## src/rtl/rf_write_arbiter.sv

```systemverilog
// rf_write_arbiter: owns the register file write port, clears regs 1..NREG-1
// and round-robins writes between requester A (writeback) and B (loader).
// Ports: CLK/nRST, clr_start/clr_busy, a_*/b_* req+sel+dat with gnt,
//        rf_WEN/rf_wsel/rf_wdat (registered), conflict_cnt (saturating).
module rf_write_arbiter #(
  parameter int DATA_W       = 32,
  parameter int ADDR_W       = 5,
  parameter int NREG         = 32,
  parameter bit CLR_ON_RESET = 1'b1
) (
  input  logic              CLK,
  input  logic              nRST,
  input  logic              clr_start,
  output logic              clr_busy,
  input  logic              a_req,
  input  logic [ADDR_W-1:0] a_wsel,
  input  logic [DATA_W-1:0] a_wdat,
  output logic              a_gnt,
  input  logic              b_req,
  input  logic [ADDR_W-1:0] b_wsel,
  input  logic [DATA_W-1:0] b_wdat,
  output logic              b_gnt,
  output logic              rf_WEN,
  output logic [ADDR_W-1:0] rf_wsel,
  output logic [DATA_W-1:0] rf_wdat,
  output logic [15:0]       conflict_cnt
);

  typedef enum logic {CLEAR, ARB} state_t;

  localparam logic [ADDR_W-1:0] LAST = ADDR_W'(NREG - 1);
  localparam logic [ADDR_W-1:0] ONE  = ADDR_W'(1);

  state_t            state, state_nxt;
  logic [ADDR_W-1:0] cnt, cnt_nxt;
  // prio: 0 = A holds priority, 1 = B holds priority
  logic              prio, prio_nxt;
  logic              a_win, b_win;
  logic              wen_nxt;
  logic [ADDR_W-1:0] wsel_nxt;
  logic [DATA_W-1:0] wdat_nxt;
  logic              conf_inc;

  always_ff @(posedge CLK or negedge nRST) begin
    if (!nRST) begin
      if (CLR_ON_RESET) state <= CLEAR;
      else              state <= ARB;
      cnt          <= ONE;
      prio         <= 1'b0;
      rf_WEN       <= 1'b0;
      rf_wsel      <= '0;
      rf_wdat      <= '0;
      conflict_cnt <= '0;
    end else begin
      state   <= state_nxt;
      cnt     <= cnt_nxt;
      prio    <= prio_nxt;
      rf_WEN  <= wen_nxt;
      rf_wsel <= wsel_nxt;
      rf_wdat <= wdat_nxt;
      if (conf_inc && conflict_cnt != 16'hFFFF)
        conflict_cnt <= conflict_cnt + 16'd1;
    end
  end

  always_comb begin
    state_nxt = state;
    cnt_nxt   = cnt;
    prio_nxt  = prio;
    a_win     = 1'b0;
    b_win     = 1'b0;
    wen_nxt   = 1'b0;
    wsel_nxt  = rf_wsel;
    wdat_nxt  = rf_wdat;
    conf_inc  = 1'b0;
    unique case (state)
      CLEAR: begin
        wen_nxt  = 1'b1;
        wsel_nxt = cnt;
        wdat_nxt = '0;
        if (cnt == LAST) begin
          state_nxt = ARB;
          cnt_nxt   = ONE;
        end else begin
          cnt_nxt = cnt + ONE;
        end
      end
      ARB: begin
        if (clr_start) begin
          state_nxt = CLEAR;
        end else begin
          a_win    = a_req & (~b_req | ~prio);
          b_win    = b_req & (~a_req | prio);
          conf_inc = a_req & b_req;
          if (a_win) begin
            wen_nxt  = 1'b1;
            wsel_nxt = a_wsel;
            wdat_nxt = a_wdat;
            prio_nxt = 1'b1;
          end
          if (b_win) begin
            wen_nxt  = 1'b1;
            wsel_nxt = b_wsel;
            wdat_nxt = b_wdat;
            prio_nxt = 1'b0;
          end
        end
      end
      default: ;
    endcase
  end

  // grants are combinational; hold them low while reset is asserted
  assign a_gnt    = a_win & nRST;
  assign b_gnt    = b_win & nRST;
  assign clr_busy = (state == CLEAR);

endmodule

```

## config.mk

```make
export PLATFORM = ihp-sg13g2
export DESIGN_NAME = rf_write_arbiter
export DESIGN_NICKNAME = d
export VERILOG_FILES = /design/src/rtl/rf_write_arbiter.sv
export SDC_FILE = /design/constraint.sdc
export NUM_CORES = 1
export LEC_CHECK = 0
export ABC_CLOCK_PERIOD_IN_PS = 3100
export BUFFER_PORTS_ARGS = -buffer_cell sg13g2_buf_2
export CAP_MARGIN = 20
export CORE_UTILIZATION = 39
export CTS_BUF_LIST = sg13g2_buf_16
export CTS_CLUSTER_SIZE = 4
export DETAILED_ROUTE_END_ITERATION = 8
export MAX_ROUTING_LAYER = Metal4
export PLACE_DENSITY = 0.66
export SLEW_MARGIN = 5
export SYNTH_ARGS = -nofsm -noshare
export SYNTH_HDL_FRONTEND = slang
export SYNTH_SLANG_ARGS = --single-unit
```

## constraint.sdc

```tcl
create_clock -name CLK -period 3.1 [get_ports CLK]
set_input_delay 0.31 -clock CLK [delete_from_list [all_inputs] [get_ports CLK]]
set_output_delay 0.31 -clock CLK [all_outputs]
set_load 0.02 [all_outputs]
```

* Yosys cells after proc, flatten, opt, wreduce, memory -nomap -nowiden
Index checks and enable logic that the tools add are counted.
** Word-level totals
- Flip-flop bits (word level) :: 61
- Input bits :: 79
- Output and inout port bits :: 57
- Word-level logic and storage cells :: 53
** Cells by class
- Add/sub/neg operators :: 2
- Equality and inequality tests :: 4
- Mux-type cells :: 24
- Bitwise logic cells :: 12
- Reduce and logical (&&, ||, !) cells :: 4
** Operators by type and width (count)
- 32-bit 2-to-1 mux :: 3
- 32-bit case mux with 2 select lines :: 1
- 5-bit 2-to-1 mux :: 4
- 16-bit by 1-bit adder with 16-bit output, second input constant :: 1
- 16-bit != test, second input constant :: 1
- 1-bit 2-to-1 mux :: 13
- 5-bit case mux with 2 select lines :: 1
- 5-bit by 1-bit adder with 5-bit output, second input constant :: 1
- 1-bit AND :: 5
- 5-bit == test, second input constant :: 1
- 1-bit NOT :: 5
- 1-bit case mux with 2 select lines :: 2
- 3-bit by 1-bit != test with 1-bit output, second input constant :: 1
- 3-bit AND reduction :: 1
- 2-bit != test, second input constant :: 1
- 1-bit OR :: 2
- 2-bit AND reduction :: 1
- 2-bit nonzero test :: 1
- 1-bit logical AND :: 1

* Longest topological paths before layout
- Depth in word-level cells :: 7
- Mapped depth :: 6

* Worst setup path before layout
Ideal clock, no wire load.
- Kind :: input -> output
- From :: input port a_req
- To :: output port b_gnt
- Data arrival time :: 0.943 ns
- Data required time :: 2.790 ns
- Setup slack :: 1.847 ns
- Stages :: 5
- Buffers on the path :: 2
- Path through :: inv_1 -> o21ai_1 -> buf_2 -> buf_2 -> nor3_1
** Between the ends
- Word-level cells in the longest chain between the ends :: 6
** Ends and longest elaborated chain
- from (decl) :: RTL line 15 : input logic a_req,
- 1-bit NOT :: RTL line 93 : b_win = b_req & (~a_req | prio);
- 1-bit OR :: RTL line 93
- 1-bit AND :: RTL line 93
- 1-bit 2-to-1 mux :: RTL line 89 : if (clr_start) begin
- 1-bit 2-to-1 mux :: RTL line 76 : unique case (state)
- 1-bit AND :: RTL line 115 : assign b_gnt = b_win & nRST;
- to (decl) :: RTL line 22 : output logic b_gnt,
Every way passes these cells.

* Worst setup path in the final report
- From :: register prio
- To :: register rf_wdat[15]
** Between the ends
- Word-level cells in the longest chain between the ends :: 5
- Elaborated cells between the ends (all ways) :: 10
- Classes of those cells :: eq/ne (1); mux (3); bitwise (5); reduce/logical (1)
** Ends and longest elaborated chain
- from (decl) :: RTL line 37 : logic prio, prio_nxt;
- from (signal assigned) :: RTL line 57 : prio <= prio_nxt;
- 1-bit OR or 1-bit NOT (tied branches) :: RTL line 93, 92
- 1-bit AND or 1-bit OR (tied branches) :: RTL line 93, 92
- 32-bit 2-to-1 mux or 1-bit AND (tied branches) :: RTL line 101, 92
- 32-bit 2-to-1 mux or 3-bit by 1-bit != test with 1-bit output (tied branches)
- 32-bit case mux with 2 select lines or 2-bit AND reduction (tied branches)
- to (signal assigned) :: RTL line 60 : rf_wdat <= wdat_nxt;
- to (decl) :: RTL line 25 : output logic [DATA_W-1:0] rf_wdat,
Several ways; a longest one is shown, not always the timed one. The select of a mux whose other input is x is not followed.
A chain may end at the register's enable or synchronous reset.

==> results.txt <==
STA puts the critical path data required time at 3.19 ns. The leakage power figure was 452 nW. The tools report the worst reg-to-reg setup slack as 1.57 ns.

The tools report the number of antenna violations at the first check in global routing as 0. The commonest register cell after synthesis is sg13g2_dfrbpq_1. The tool flagged a number of max-cap violations equal to 0.

Using the TritonRoute via totals, the vias-per-cell ratio works out to 5.69. Fill cells in the final layout number 754. The logs give 0.0237 mm² for the total die area and 0 for the max-slew violation total from the final report. The logs give 365 for the synthesized netlist net count and 39.7% for the initial core utilization. The run gives 0 ns as the total negative slack for setup checks. Synthesis inferred 61 register bits. The worst-case IR drop observed on VDD is 4.21 mV.

Power spread over the standard cell area amounts to 360 mW/mm². The logs give 11.1% for the Metal3 global-route usage and 531 for the net total in the final layout. Setup violations remaining at the end of the flow were counted as 0. No sink is reached through more buffers than the 2 on the longest clock path. In the final layout, flip-flops and latches occupy 0.00299 mm².

Number of instances in the synthesized netlist: 286. For this block, the via count after detailed routing is 2577. Setup repair after global routing left no endpoint under its margin. After synthesis, the netlist uses 27 different library cells. Before CTS, the worst setup slack after placement is 1.33 ns. At the pin with the least slew margin, the transition time is 0.382 ns. The worst setup path is of the register to register kind. Entering global routing, the biggest net connects 17 pins.

The overall track demand over capacity in global routing was 10.3%. The flow ran to the end, but the final reports show violations. The logs give 0 for the hold violation count in the final report and 0 for the quantity of hold-fixing buffers added after cts. The post-route minimum period is 1.53 ns. In this run the cell area of the synthesized design comes to 0.00551 mm².

In the final layout, the share of cells above drive strength 1 is 34.4%. Sequential area share after synthesis: 54.2%. Compared with the post-synthesis result, the final layout area differs by 38.0%. The logs give 0.00552 ns for the worst clock skew and 0 for the count of inserted antenna diode cells. The clock reaches the later pin of the worst-skew pair after 0.21 ns. Summed over all layers, the global routing overflow is 0. The count of pins on the block boundary is 136, and the number of cell instances on the worst register-to-register path is 5.

The via count of the first global-routing pass was 2808. Total CTS buffers: 17. In this run the worst path has a maximum fanout of 8.

The count of input and output buffers came out at 135. The final critical-path share of the clock period came out at 49.4%. The tools report the post-CTS setup buffer count as 0. TritonCTS built the clock tree. The run gives 0 as the count of nets left with antenna violations after detail routing.

For this run, global-route usage on Metal2 was measured as 19.6%. The routed wire length per instance works out to 28.2 µm. STA classifies the critical path endpoint as a register. The worst hold path cell count was 1; the height of the die was 154 µm. Data arrives at the worst endpoint at 1.62 ns. The global-route wire length before repair is 19400 µm.

During tapcell insertion the tool placed 0 well taps. Type of the most critical hold path: register to register. The worst setup path is launched from a register. Detailed placement ended at an HPWL of 10200 µm. The total DRC errors in the routed layout is 0, and the count of standard-cell rows is 31. The global routing stage identified its most utilized layer as Metal2. From left edge to right edge, the die measures 154 µm.

The first TritonRoute pass finished after 4 iterations. The final reports fail on max-fanout violations. The number of synthesis warnings was 1. Derived from the worst setup path, the maximum achievable clock frequency is 653 MHz. After detailed routing, the total wire length is 12800 µm. The tools report the post-layout worst setup margin as 1.57 ns. Routability-driven placement finished with a final weighted congestion of 0.683. After synthesis, the mean cell area works out to 19.3 µm².

Headroom to the max-slew limit came out at 84.8%. The post-cts sizing count came out at 0. Clock root buffer: sg13g2_buf_16.

The total area inside the core boundary comes to 0.0139 mm². The Metal4 capacity usage during global routing is 0.0386%. After clock tree synthesis, the clock-pin slew on the worst setup and hold paths is 0.02 ns. Clock tree synthesis found a total of 61 sinks. CTS built an H-tree with a depth of 4. The tools report the max-fanout violation count as 1.

The logs give 127 for the starting DRC count in detailed routing and 0.00232 mm² for the area used by multi-input combinational logic.
[path summary, 6_finish.rpt]
kind,from,to
min in group asynchronous,nRST,conflict_cnt[2]
hold / removal,cnt[4],cnt[4]
setup / recovery,prio,rf_wdat[15]
max in group asynchronous,nRST,rf_wdat[5]
setup reg to reg,prio,rf_wdat[15]
hold reg to reg,cnt[4],cnt[4]
[state kept, by name, indices dropped and copies added, names as in the netlist]
name / flops
rf_WEN: 1
rf_wdat: 32
state: 1
rf_wsel: 5
prio: 1
cnt: 5
conflict_cnt: 16
[per-layer routing]
layer	up-vias	routed length, µm	part of all wire (%)
Metal3	23	5450	43
Metal2	1185	7220	56
Metal5	-	0	0
Metal1	1369	-	-
Metal4	0	123	0.96
[worst max-delay path, stage by stage (launching register included)]
cell and delay (ns):
sg13g2_dfrbpq_1 0.19, sg13g2_o21ai_1 0.33, sg13g2_buf_1 0.28, sg13g2_buf_1 0.27, sg13g2_mux2_1 0.22, sg13g2_a21o_1 0.12
[cell families after synthesis]
| family | count (synthesis) | share of synthesized area [%] |
|---|---|---|
| multiplexers | 41 | 13.5 |
| AND/OR/NAND/NOR | 84 | 14.0 |
| buffers and inverters | 31 | 3.62 |
| flip-flops | 61 | 54.2 |
| AO/OA/AOI/OAI | 61 | 12.5 |
| XOR/XNOR | 8 | 2.11 |
[metrics by stage]
| step | total power, mW | util [%] | hold WS, ns | cells | cell area (µm²) |
|---|---|---|---|---|---|
| floorplan | 1.51 | - | 0.271 | 286 | 5510 |
| global placement | 1.67 | 49.1 | 0.291 | 433 | 6820 |
| detailed placement | 1.68 | 49.1 | 0.295 | 433 | 6820 |
| CTS | 2.76 | 54.7 | 0.296 | 453 | 7600 |
| global route | 2.84 | 54.7 | 0.319 | 453 | 7600 |
| finish | 2.74 | 54.7 | 0.296 | 453 | 7600 |
[area by class of cell]
class                      instances  share of cell area [%]
sequential                        61                    39.3
inverter                          17                    1.22
clock inverter                     3                   0.215
timing repair buffer             161                    18.6
clock buffer                      17                    10.1
multi-input combinational        194                    30.5
[cells in the final DEF, fill, tap and decap left out, drive strengths merged]
cell,instances
o21ai,8
or3,1
inv,20
nand4,4
and2,36
xnor2,5
or2,4
nor2b,1
buf,178
nor4,7
a21o,36
dfrbpq,61
a22oi,4
nor2,9
nand2b,2
nand3b,1
xor2,3
nand2,10
nor3,4
a21oi,13
nand3,5
mux2,41
[report_power, final]
part	internal, mW	switching [mW]	total [mW]
sequential	1.22	0.0599	1.28
combinational	0.188	0.193	0.381
clock	0.792	0.284	1.08
[synth_stat cells (5+ instances only)]
master,count,share of area [%]
sg13g2_nor2_1,9,1.2
sg13g2_buf_1,11,1.4
sg13g2_mux2_1,40,13
sg13g2_a21o_1,36,8.3
sg13g2_nand3_1,5,0.82
sg13g2_dfrbpq_1,61,54
sg13g2_a21oi_1,13,2.1
sg13g2_nor4_1,7,1.4
sg13g2_nand2_1,10,1.3
sg13g2_inv_1,17,1.7
sg13g2_o21ai_1,8,1.3
sg13g2_and2_1,36,5.9
sg13g2_xnor2_1,5,1.3
Power figures use the tool's default switching activity.
